## src/rtl/jtdsp16_cond.sv

```systemverilog
// DSP16 condition evaluator: CON-code test against DAU flags, c0/c1/c2 counters,
// heads/tails LFSR and the squash-next-instruction control.
module jtdsp16_cond #(
  parameter logic [9:0] LFSR_SEED = 10'h2A5
) (
  input  logic       i_clk,
  input  logic       i_rst,
  input  logic       i_cen,
  input  logic [4:0] i_c_field,
  input  logic       i_cond_req,
  input  logic       i_is_if,
  input  logic       i_instr_adv,
  input  logic       i_lmi,
  input  logic       i_leq,
  input  logic       i_llv,
  input  logic       i_lmv,
  input  logic [2:0] i_c_we,
  input  logic [7:0] i_c_din,
  output logic       o_cond_true,
  output logic       o_cond_valid,
  output logic       o_skip_next,
  output logic [7:0] o_c0,
  output logic [7:0] o_c1,
  output logic [7:0] o_c2,
  output logic       o_heads
);

  typedef enum logic {ST_RUN, ST_SKIP} state_t;

  state_t     r_state;
  state_t     w_state_nx;
  logic       r_cond_true;
  logic       r_cond_valid;
  logic [7:0] r_c0;
  logic [7:0] r_c1;
  logic [7:0] r_c2;
  logic [9:0] r_lfsr;
  logic       w_eval;
  logic       w_res;
  logic       w_inc_c0;
  logic       w_inc_c1;
  logic       w_shift;

  // A condition carried by a squashed instruction is not evaluated at all.
  assign w_eval   = i_cen & i_cond_req & (r_state == ST_RUN);
  assign w_inc_c0 = w_eval & ((i_c_field == 5'd10) | (i_c_field == 5'd11));
  assign w_inc_c1 = w_eval & ((i_c_field == 5'd12) | (i_c_field == 5'd13));
  assign w_shift  = w_eval & ((i_c_field == 5'd8)  | (i_c_field == 5'd9));

  always_comb begin
    w_res = 1'b0;
    case (i_c_field)
      5'd0:    w_res =  i_lmi;
      5'd1:    w_res = ~i_lmi;
      5'd2:    w_res =  i_leq;
      5'd3:    w_res = ~i_leq;
      5'd4:    w_res =  i_llv;
      5'd5:    w_res = ~i_llv;
      5'd6:    w_res =  i_lmv;
      5'd7:    w_res = ~i_lmv;
      5'd8:    w_res =  r_lfsr[0];
      5'd9:    w_res = ~r_lfsr[0];
      5'd10:   w_res = ~r_c0[7];
      5'd11:   w_res =  r_c0[7];
      5'd12:   w_res = ~r_c1[7];
      5'd13:   w_res =  r_c1[7];
      5'd14:   w_res = 1'b1;
      5'd15:   w_res = 1'b0;
      5'd16:   w_res = ~i_lmi & ~i_leq;
      5'd17:   w_res =  i_lmi |  i_leq;
      default: w_res = 1'b0;
    endcase
  end

  always_comb begin
    w_state_nx = r_state;
    case (r_state)
      ST_RUN:  if (i_cond_req && i_is_if && !w_res) w_state_nx = ST_SKIP;
      ST_SKIP: if (i_instr_adv) w_state_nx = ST_RUN;
      default: w_state_nx = ST_RUN;
    endcase
  end

  always_ff @(posedge i_clk) begin
    if (i_rst)
      r_state <= ST_RUN;
    else if (i_cen)
      r_state <= w_state_nx;
  end

  always_ff @(posedge i_clk) begin
    if (i_rst) begin
      r_cond_true  <= 1'b0;
      r_cond_valid <= 1'b0;
      r_c0         <= 8'h00;
      r_c1         <= 8'h00;
      r_c2         <= 8'h00;
      r_lfsr       <= LFSR_SEED;
    end else if (i_cen) begin
      r_cond_valid <= w_eval;
      if (w_eval) r_cond_true <= w_res;
      // An explicit write beats the post-test increment.
      if (i_c_we[0])     r_c0 <= i_c_din;
      else if (w_inc_c0) r_c0 <= r_c0 + 8'd1;
      if (i_c_we[1])     r_c1 <= i_c_din;
      else if (w_inc_c1) r_c1 <= r_c1 + 8'd1;
      if (i_c_we[2])     r_c2 <= i_c_din;
      if (w_shift)       r_lfsr <= {r_lfsr[0] ^ r_lfsr[3], r_lfsr[9:1]};
    end
  end

  assign o_cond_true  = r_cond_true;
  assign o_cond_valid = r_cond_valid;
  assign o_skip_next  = (r_state == ST_SKIP);
  assign o_c0         = r_c0;
  assign o_c1         = r_c1;
  assign o_c2         = r_c2;
  assign o_heads      = r_lfsr[0];

endmodule
```

## config.mk

```make
export PLATFORM = asap7
export DESIGN_NAME = jtdsp16_cond
export DESIGN_NICKNAME = d
export VERILOG_FILES = /design/src/rtl/jtdsp16_cond.sv
export SDC_FILE = /design/constraint.sdc
export NUM_CORES = 1
export LEC_CHECK = 0
export BUFFER_PORTS_ARGS = -buffer_cell BUFx2_ASAP7_75t_R
export CAP_MARGIN = 25
export CORE_MARGIN = 1
export CORE_UTILIZATION = 25
export CORNER = TC
export DETAILED_ROUTE_END_ITERATION = 8
export PLACE_DENSITY_LB_ADDON = 0.12
export RECOVER_POWER = 50
export SYNTH_ARGS = -nofsm -noshare
export SYNTH_HDL_FRONTEND = slang
export SYNTH_SLANG_ARGS = --single-unit
```

## constraint.sdc

```tcl
# times in ps, capacitances in fF
create_clock -name i_clk -period 245 [get_ports i_clk]
set_input_delay 0 -clock i_clk [delete_from_list [all_inputs] [get_ports i_clk]]
set_output_delay 0 -clock i_clk [all_outputs]
set_load 1 [all_outputs]
```

==> results of run 1 <==
==> tightest hold or removal path, cell delays in order <==
cell	delay, ps
BUFx2	28
AND3x1	23
OA21x2	22
==> logic make-up after synthesis <==
kind of cell	synth area share
flops	0.339
xor+xnor	0.0302
simple gates	0.274
buf+inv	0.0883
compound gates	0.269
==> power groups by stage <==
stage	clock network [W]	logic, W	registers (W)
after floorplan	0	0.0000541	0.000201
after global placement	0	0.0000843	0.000201
after detailed placement	0	0.0000839	0.000200
after CTS	0.000117	0.0000906	0.000193
after global routing	0.000123	0.0000954	0.000194
final	0.000113	0.0000897	0.000193
==> worst paths after layout <==
path / endpoint / from / depth (start not counted) / slack (ps)
worst min-delay path: o_c0[0]$_SDFFE_PP0P_ / i_c_we[0] / 3 / 1
worst max register to register: o_c0[5]$_SDFFE_PP0P_ / o_skip_next$_SDFFE_PP0P_ / 5 / 2
worst max-delay path: o_c0[5]$_SDFFE_PP0P_ / o_skip_next$_SDFFE_PP0P_ / 5 / 2
worst min register to register: r_lfsr[7]$_SDFFE_PP1P_ / r_lfsr[7]$_SDFFE_PP1P_ / 2 / 70
==> layout make-up <==
type                    count  area share
clock buffers               7      0.0167
repair buffers            101       0.185
well taps                  82      0.0572
inverters                  42      0.0439
clock inverters             1     0.00174
flip-flops and latches     37       0.258
multi-input cells         180       0.437
==> sequential cells by signal (all words and copies together) (netlist names) <==
signal        count
o_c2              8
o_cond_valid      1
r_lfsr           10
o_cond_true       1
o_skip_next       1
o_c1              8
o_c0              8
==> placed cells by master, fill, tap and decap left out, types with 2 or more instances in the layout <==
master | synthesis | final
BUFx4 | 0 | 5
OR2x2 | 3 | 3
OR5x1 | 2 | 2
XNOR2x2 | 3 | 3
AND2x2 | 8 | 8
OAI21x1 | 6 | 6
AND3x1 | 14 | 14
BUFx3 | 2 | 20
BUFx2 | 9 | 81
AO21x1 | 25 | 25
NOR2x1 | 6 | 6
OR4x1 | 3 | 3
INVx1 | 42 | 42
NAND2x1 | 40 | 40
DFFHQNx1 | 37 | 37
OA21x2 | 12 | 12
OA211x2 | 18 | 18
AO32x1 | 4 | 4
OR3x1 | 12 | 11
XOR2x2 | 3 | 3
AOI21x1 | 10 | 10
==> repair_timing <==
action | 4_1_cts | 5_1_grt
resized for setup | 0 | 0
hold buffers | 24 | 1
setup endpoints to repair | 1 | 6
setup buffers | 0 | 1
pin swaps | 2 | 2
endpoints found under the hold margin | 25 | 1
==> metal layers <==
metal | vias to the layer above | routed length [µm]
M7 | - | 0
M6 | 0 | 0
M5 | 0 | 27
M4 | 28 | 60
M3 | 115 | 373
M2 | 1449 | 345
M1 | 1109 | -
==> per-stage QoR <==
step	worst slack, ps	TNS, ps	utilization	hold WS, ps	instances
CTS	0.180	0	0.335	0.179	448
floorplan	-7.90	-10.4	-	15.2	271
detailed placement	-4.02	-6.14	0.315	31.7	416
finish	1.76	0	0.336	1.03	450
global placement	-1.94	-1.94	0.315	32.3	416
global route	-5.06	-14.7	0.336	1.30	450
==> run metrics, run 1 <==
skew final=4.05 ps; global-route wire length before repair=1.27 mm; Hold WC Path Type=in -> reg; WP data arrival=291 ps; Combinational Power Share=0.226; critical path's top delay family=simple AND/OR/NAND/NOR gates; M2 usage=0.133; FILL cells=650; boundary pin count=54; Worst Path Class, Setup=reg -> reg; die height=13.3 µm; Buf+Inv Stages, Crit Path=0; vias in the first global route=2523; M3 usage in global routing=0.109; VDD IR max=4.18 mV; Overflow after GRT=0; GR peak layer=M2; drt total wl=806 µm; status=complete, no violations; RePlAce Congestion=0.541; count of final setup violators=0; CTS Sinks=37; kind of end point of the critical path=flop; Multi-input gate area=18.3 µm²; internal power=0.000284 W; post-synth top area share=0.339; RSZ-0062 raised after global routing=true; fin crit share=0.993; final period demand of the worst path=243 ps; total CTS buffers=5; Clock Path Buffers=2; synthesized area=31.9 µm²; maxcap violations=0; Pleak=37.5 nW; Worst-Skew Late Latency=57 ps; f_max=4110 MHz; maximum fanout along the worst path=8; ranking of synthesized cells by area=DFFHQNx1 (34%), NAND2x1 (11%), AO21x1 (6.9%), OA211x2 (6.6%), INVx1 (5.8%); DR WL/cell=1.79 µm; Ys Warns=1; crit start category=flop; flop and latch count out of synthesis=37; Remaining DRCs=0; PD cells=9470 nW/µm²; Slew @ Worst Pin=114 ps; Largest stage delay, worst path=69 ps; # port buffers=53; Worst-path clk slew=25 ps; sw frac=0.283; largest net degree at the start of global routing=17; row cnt=41; nets@finish=393; sequential fraction of the synthesis area=0.339; initial cell density of the core=0.256; DP HPWL=602 µm; sw power=0.000112 W; clk root buf=BUFx4; Clock power frac=0.286; final antenna-violating net count=0; Synth Flop Type=DFFHQNx1; synth-to-layout area growth=31.2%; placed instance area=39.1 µm²; total power=0.000396 W; share of cells above drive strength 1=0.440; Die X=13.3 µm; global-route M4 utilization=0.0192; vias per cell=6.00; register area=10.8 µm²; Hold Fails Final Rpt=0; H-tree depth=2; Final Cell Area=41.8 µm²; Commonest cells post-synth=INVx1 (42), NAND2x1 (40), DFFHQNx1 (37); Syn Area/Cell=0.118 µm²; Slew HR=0.643; syn nets=297; cell with the most instances after synthesis=INVx1; Crit-path slowest cell=DFFHQNx1; Die Area=177 µm²; Synth area leader=DFFHQNx1; CTS tree=done; fin. max-slew vios=0; Synth Instances=271; routed vias=2701; Synth async-reset ratio=0; Required @ worst endpoint=292 ps; Total GRT Usage=0.0568; DRT iter0 DRCs=32; crit path cell chain=NAND3x2, OR5x2, NAND2x2, AND2x2, AO32x2; Flop pwr share=0.487; ANT cells=0; core area=124 µm²; First-pass DRT Iterations=3; Distinct cells, synth=32
Power figures use the tool's default switching activity.
==> inputs of run 2 (changes only) <==
==> constraint.sdc (replaced) <==
# times in ps, capacitances in fF
create_clock -name i_clk -period 250 [get_ports i_clk]
set_input_delay 0 -clock i_clk [delete_from_list [all_inputs] [get_ports i_clk]]
set_output_delay 0 -clock i_clk [all_outputs]
set_load 1 [all_outputs]
==> run 2 against run 1 <==
Against the previous run:
- wire length is 1.9% lower
- first-iteration DRC count is 47% higher
- highest routed layer unchanged
- cell area is 1.0% lower
- maximum frequency is 0.84% lower
- worst setup slack better by 2.9 ps
- flip-flop and latch count stayed put
==> run metrics, run 2 (synthesized netlist as in run 1, its figures left out) <==
ANT cells=0 (unchanged); drt total wl=791 µm (-1.9%); max reg flops=10 (unchanged); initial cell density of the core=0.256 (unchanged); Post-Place Cells=411 (-1.2%); total CTS buffers=5 (unchanged); commonest non-fill, non-tap cells in the layout=BUFx2 (81), INVx1 (42), NAND2x1 (40), DFFHQNx1 (37), AO21x1 (25); Remaining DRCs=0 (unchanged); R2R Setup Slk=5 ps (+3 ps); Die Area=177 µm² (unchanged); sw frac=0.282 (-0.00118); RSZ-0062 raised after global routing=true; First-pass DRT Iterations=2 (-1); crit path cell chain=NAND3x2, OR5x2, NAND2x2, AND2x2, AO32x2; Crit-path slowest cell=DFFHQNx1; Clock Path Buffers=2 (unchanged); share of cells above drive strength 1=0.433 (-0.00771); RePlAce Congestion=0.542 (about the same); Worst Path Class, Setup=reg -> reg; PD cells=9330 nW/µm² (-1.5%); reg2reg start=o_skip_next$_SDFFE_PP0P_; maximum fanout along the worst path=7 (-1); # port buffers=53 (unchanged); count of final setup violators=0 (unchanged); CTS tree=done; setup_tns=0 ps (unchanged); non-filler cells, final=445 (-1.1%); Worst-Skew Late Latency=56 ps (about the same); DP HPWL=592 µm (-1.7%); post-route setup slack=4.69 ps (+2.93 ps); crit path capture=o_c0[5]$_SDFFE_PP0P_; Required @ worst endpoint=297 ps (+5 ps); most flop-heavy register=r_lfsr; routed vias=2713 (+0.44%); DR WL/cell=1.78 µm (-0.76%); Flop pwr share=0.490 (+0.003); maxcap violations=0 (unchanged); final period demand of the worst path=245 ps (+2.07 ps); commonest non-fill, non-tap cell in the layout=BUFx2; Hold WC Path Type=in -> reg; f_max=4080 MHz (-0.84%); fin. max-slew vios=0 (unchanged); status=complete, no violations; R2R depth=5 (unchanged); kind of end point of the critical path=flop; Setup WS pre-CTS=-3.23 ps (+0.787 ps); WHS=1.75 ps (+0.721 ps); skew final=3.19 ps (-0.858 ps); crit start category=flop; Largest stage delay, worst path=70 ps (about the same); critical path's top delay family=simple AND/OR/NAND/NOR gates; vias per cell=6.10 (+1.6%); WHS Path Cells=4 (+1); synth-to-layout area growth=29.8%; boundary pin count=54 (unchanged); Slew HR=0.665 (+0.0216); Pleak=36.8 nW (-2.0%); CTS resizes=0 (unchanged); Overflow after GRT=0 (unchanged); FILL cells=611 (-6.0%); Buf+Inv Stages, Crit Path=0 (unchanged); clk root buf=BUFx4; vias in the first global route=2512 (-0.44%); Worst-path clk slew=24 ps (about the same); nets@finish=388 (-1.3%); DRT iter0 DRCs=47 (+47%); Hold Fails Final Rpt=0 (unchanged); WP data arrival=292 ps (+2 ps); crit path from=o_skip_next$_SDFFE_PP0P_; global-route wire length before repair=1.25 mm (-1.6%); sw power=0.000109 W (-3.0%); FF-to-FF End=o_c0[5]$_SDFFE_PP0P_; largest net degree at the start of global routing=17 (unchanged); final antenna-violating net count=0 (unchanged); Combinational Power Share=0.224 (-0.002); row cnt=41 (unchanged); core area=124 µm² (unchanged); fin crit share=0.981 (-0.0116); Clock power frac=0.285 (about the same); die height=13.3 µm (unchanged); Die X=13.3 µm (unchanged); Slew @ Worst Pin=107 ps (-6.90 ps); CTS Sinks=37 (unchanged); VDD IR max=3.71 mV (-11%); internal power=0.000277 W (-2.4%); H-tree depth=2 (unchanged); Critical Path Stages=5 (unchanged); Total GRT Usage=0.0555 (-0.00137)
run 2: tightest hold or removal path, cell delays in order:
cell and delay, ps:
BUFx2 15, BUFx2 21, AND3x1 16, OA21x2 22
run 2: worst min path at each step:
stage,startpoint,to
global placement,i_instr_adv,o_skip_next$_SDFFE_PP0P_
CTS,i_cond_req,o_skip_next$_SDFFE_PP0P_
floorplan,i_is_if,o_skip_next$_SDFFE_PP0P_
global route,i_c_din[0],o_c0[0]$_SDFFE_PP0P_
finish,i_c_din[0],o_c0[0]$_SDFFE_PP0P_
detailed placement,i_instr_adv,o_skip_next$_SDFFE_PP0P_
run 2: metrics by stage:
| step | util | cell area [µm²] | power (W) |
|---|---|---|---|
| 2_1_floorplan | - | 31.9 | 0.000250 |
| 3_3_place_gp | 0.311 | 38.7 | 0.000278 |
| 3_5_place_dp | 0.311 | 38.7 | 0.000277 |
| 4_1_cts | 0.332 | 41.2 | 0.000390 |
| 5_1_grt | 0.333 | 41.4 | 0.000401 |
| 6_report | 0.333 | 41.4 | 0.000386 |
run 2: layout make-up:
type	instances	area, µm²	area share
Clock buffer	7	0.700	0.0169
Clock inverter	1	0.0729	0.00176
Inverter	42	1.84	0.0444
Multi-Input combinational cell	180	18.3	0.442
Sequential cell	37	10.8	0.261
Tap cell	82	2.39	0.0578
Timing Repair Buffer	96	7.29	0.176
run 2: timing repair:
action,4_1_cts,5_1_grt
hold endpoints to repair,24,1
hold buffers,24,1
pin swaps,1,3
endpoints found under the setup margin,1,4
setup buffers,0,1
run 2: metal layers:
metal / vias up / routed length (µm) / GRT usage
M7: - / 0 / 0
M2: 1458 / 359 / 0.137
M4: 26 / 53 / 0.0188
M3: 130 / 352 / 0.0995
M6: 0 / 0 / 0
M5: 0 / 26 / 0.0176
M1: 1099 / - / -
run 2: power by group through the flow:
stage | combinational [W] | sequential [W] | clock [W]
final | 0.0000865 | 0.000189 | 0.000110
after floorplan | 0.0000530 | 0.000197 | 0
after CTS | 0.0000873 | 0.000189 | 0.000113
after global routing | 0.0000917 | 0.000190 | 0.000119
after detailed placement | 0.0000806 | 0.000197 | 0
after global placement | 0.0000812 | 0.000197 | 0
==> inputs of run 3 (changes only) <==
--- a/config.mk
+++ b/config.mk
@@ -5,12 +5,13 @@
 export SDC_FILE = /design/constraint.sdc
 export NUM_CORES = 1
 export LEC_CHECK = 0
-export BUFFER_PORTS_ARGS = -buffer_cell BUFx2_ASAP7_75t_R
 export CAP_MARGIN = 25
 export CORE_MARGIN = 1
 export CORE_UTILIZATION = 25
 export CORNER = TC
+export CTS_CLUSTER_DIAMETER = 15
 export DETAILED_ROUTE_END_ITERATION = 8
+export DONT_BUFFER_PORTS = 1
 export PLACE_DENSITY_LB_ADDON = 0.12
 export RECOVER_POWER = 50
 export SYNTH_ARGS = -nofsm -noshare
==> run 3 against run 2 <==
Against the previous run:
- the flow now finishes with violations (hold timing)
- combinational power shrank 8.0%
- utilization shrank 0.62 points
- critical path type unchanged
- global-route usage grew 0.36 points
==> run metrics, run 3 (synthesized netlist as in run 1, its figures left out) <==
routed vias=2702 (-0.41%); Slew @ Worst Pin=143 ps (+35.8 ps); Clock Path Buffers=2 (unchanged); f_max=4060 MHz (-0.31%); core area=124 µm² (unchanged); Setup WS pre-CTS=1.18 ps (+4.41 ps); DR WL/cell=1.98 µm (+11%); VDD IR max=3.76 mV (+1.4%); total CTS buffers=5 (unchanged); most flop-heavy register=r_lfsr; final period demand of the worst path=246 ps (+0.757 ps); row cnt=41 (unchanged); maximum fanout along the worst path=5 (-2); DRT iter0 DRCs=51 (+8.5%); PD cells=11000 nW/µm² (+17%); Pleak=35.9 nW (-2.5%); Total GRT Usage=0.0590 (+0.00356); non-filler cells, final=426 (-4.3%); failing checks=hold timing; largest net degree at the start of global routing=24 (+7); Overflow after GRT=0 (unchanged); kind of end point of the critical path=flop; Post-CTS Setup Inserts=0 (unchanged); commonest non-fill, non-tap cell in the layout=BUFx2; DP HPWL=597 µm (+0.81%); initial cell density of the core=0.256 (unchanged); Worst Path Class, Setup=reg -> reg; vias in the first global route=2555 (+1.7%); Hold Fails Final Rpt=1 (+1); global-route wire length before repair=1.32 mm (+5.3%); crit start category=flop; nets@finish=369 (-4.9%); Worst-path clk slew=25 ps (+2 ps); Die Area=177 µm² (unchanged); CTS tree=done; H-tree depth=2 (unchanged); commonest non-fill, non-tap cells in the layout=BUFx2 (63), INVx1 (42), NAND2x1 (40), DFFHQNx1 (37), AO21x1 (25); RSZ-0062 raised after global routing=true; Post-Place Cells=355 (-14%); synth-to-layout area growth=27.4%; clk root buf=BUFx4; drt total wl=844 µm (+6.7%); fin crit share=0.984 (+0.00303); Required @ worst endpoint=306 ps (+9 ps); Slew HR=0.553 (-0.112); final antenna-violating net count=0 (unchanged); skew final=3.43 ps (+0.233 ps); Worst-Skew Late Latency=57 ps (about the same); Remaining DRCs=0 (unchanged); maxcap violations=0 (unchanged); CTS Sinks=37 (unchanged); WHS=-0.107 ps (-1.86 ps); die height=13.3 µm (unchanged); post-route setup slack=3.93 ps (-0.757 ps); RePlAce Congestion=0.526 (-2.8%); count of final setup violators=0 (unchanged); First-pass DRT Iterations=4 (+2); vias per cell=6.34 (+4.0%); share of cells above drive strength 1=0.401 (-0.0313); # port buffers=0 (-100%); WP data arrival=302 ps (+9 ps); Hold WC Path Type=in -> reg; fin. max-slew vios=0 (unchanged); status=finished, violations left; ANT cells=0 (unchanged); Final Cell Area=40.6 µm² (-1.9%); total power=0.000445 W (+15%); Die X=13.3 µm (unchanged); placed instance area=34.6 µm² (-11%); max reg flops=10 (unchanged); boundary pin count=54 (unchanged)
## run 3: cell count changes in the layout (fill, tap and decap cells not counted)
| cell | delta |
|---|---|
| BUFx2 | -18 |
| BUFx3 | -3 |
| BUFx10 | +2 |
| BUFx24 | +1 |
| BUFx4f | -1 |
| BUFx6f | +1 |
| INVx3 | -1 |
## run 3: routing by layer
layer  GRT usage  routed length (µm)  up-vias  part of all wire
M7             0                   0        -                 0
M6             0                   0        0                 0
M5        0.0169                  28        0             0.033
M4        0.0235                  69       38             0.082
M3         0.109                 370      134              0.44
M2         0.141                 376     1469              0.45
M1             -                   -     1061                 -
## run 3: final timing paths
path                            cells after the start                startpoint                endpoint  slack (ps)
worst max-delay path                                5  o_skip_next$_SDFFE_PP0P_    o_c0[5]$_SDFFE_PP0P_           4
worst min-delay path                                3                     i_rst    o_c0[1]$_SDFFE_PP0P_        -0.1
worst max register to register                      5  o_skip_next$_SDFFE_PP0P_    o_c0[5]$_SDFFE_PP0P_           4
worst min register to register                      2    r_lfsr[2]$_SDFFE_PP1P_  r_lfsr[2]$_SDFFE_PP1P_          70
## run 3: metrics by stage
step	TNS (ps)	util
finish	0	0.326
global route	-5.32	0.326
CTS	0	0.326
detailed placement	0	0.278
global placement	0	0.278
floorplan	-2.90	-
## run 3: what timing repair did
action,4_1_cts,5_1_grt
endpoints found under the setup margin,0,7
hold buffers,63,2
resized for setup,0,1
hold endpoints to repair,32,2
## run 3: area by class of cell
| type | count | area, µm² |
|---|---|---|
| Clock buffer | 8 | 1.36 |
| Fill cell | 643 | 83.7 |
| Inverter | 42 | 1.84 |
| Multi-Input combinational cell | 180 | 18.3 |
| Sequential cell | 37 | 10.8 |
| Tap cell | 82 | 2.39 |
| Timing Repair Buffer | 77 | 5.93 |
## run 3: power by group
| part | internal (W) | switching (W) | total [W] |
|---|---|---|---|
| registers | 0.000184 | 0.00000594 | 0.000190 |
| logic | 0.0000411 | 0.0000384 | 0.0000796 |
| clock network | 0.000109 | 0.0000664 | 0.000176 |
| total | 0.000334 | 0.000111 | 0.000445 |
## run 3: worst max-delay path, stage by stage (launching register included)
cell and delay, ps:
DFFHQNx1 71, NAND3x2 16, OR5x2 70, AND2x4 30, AO21x1 21, AO32x2 36
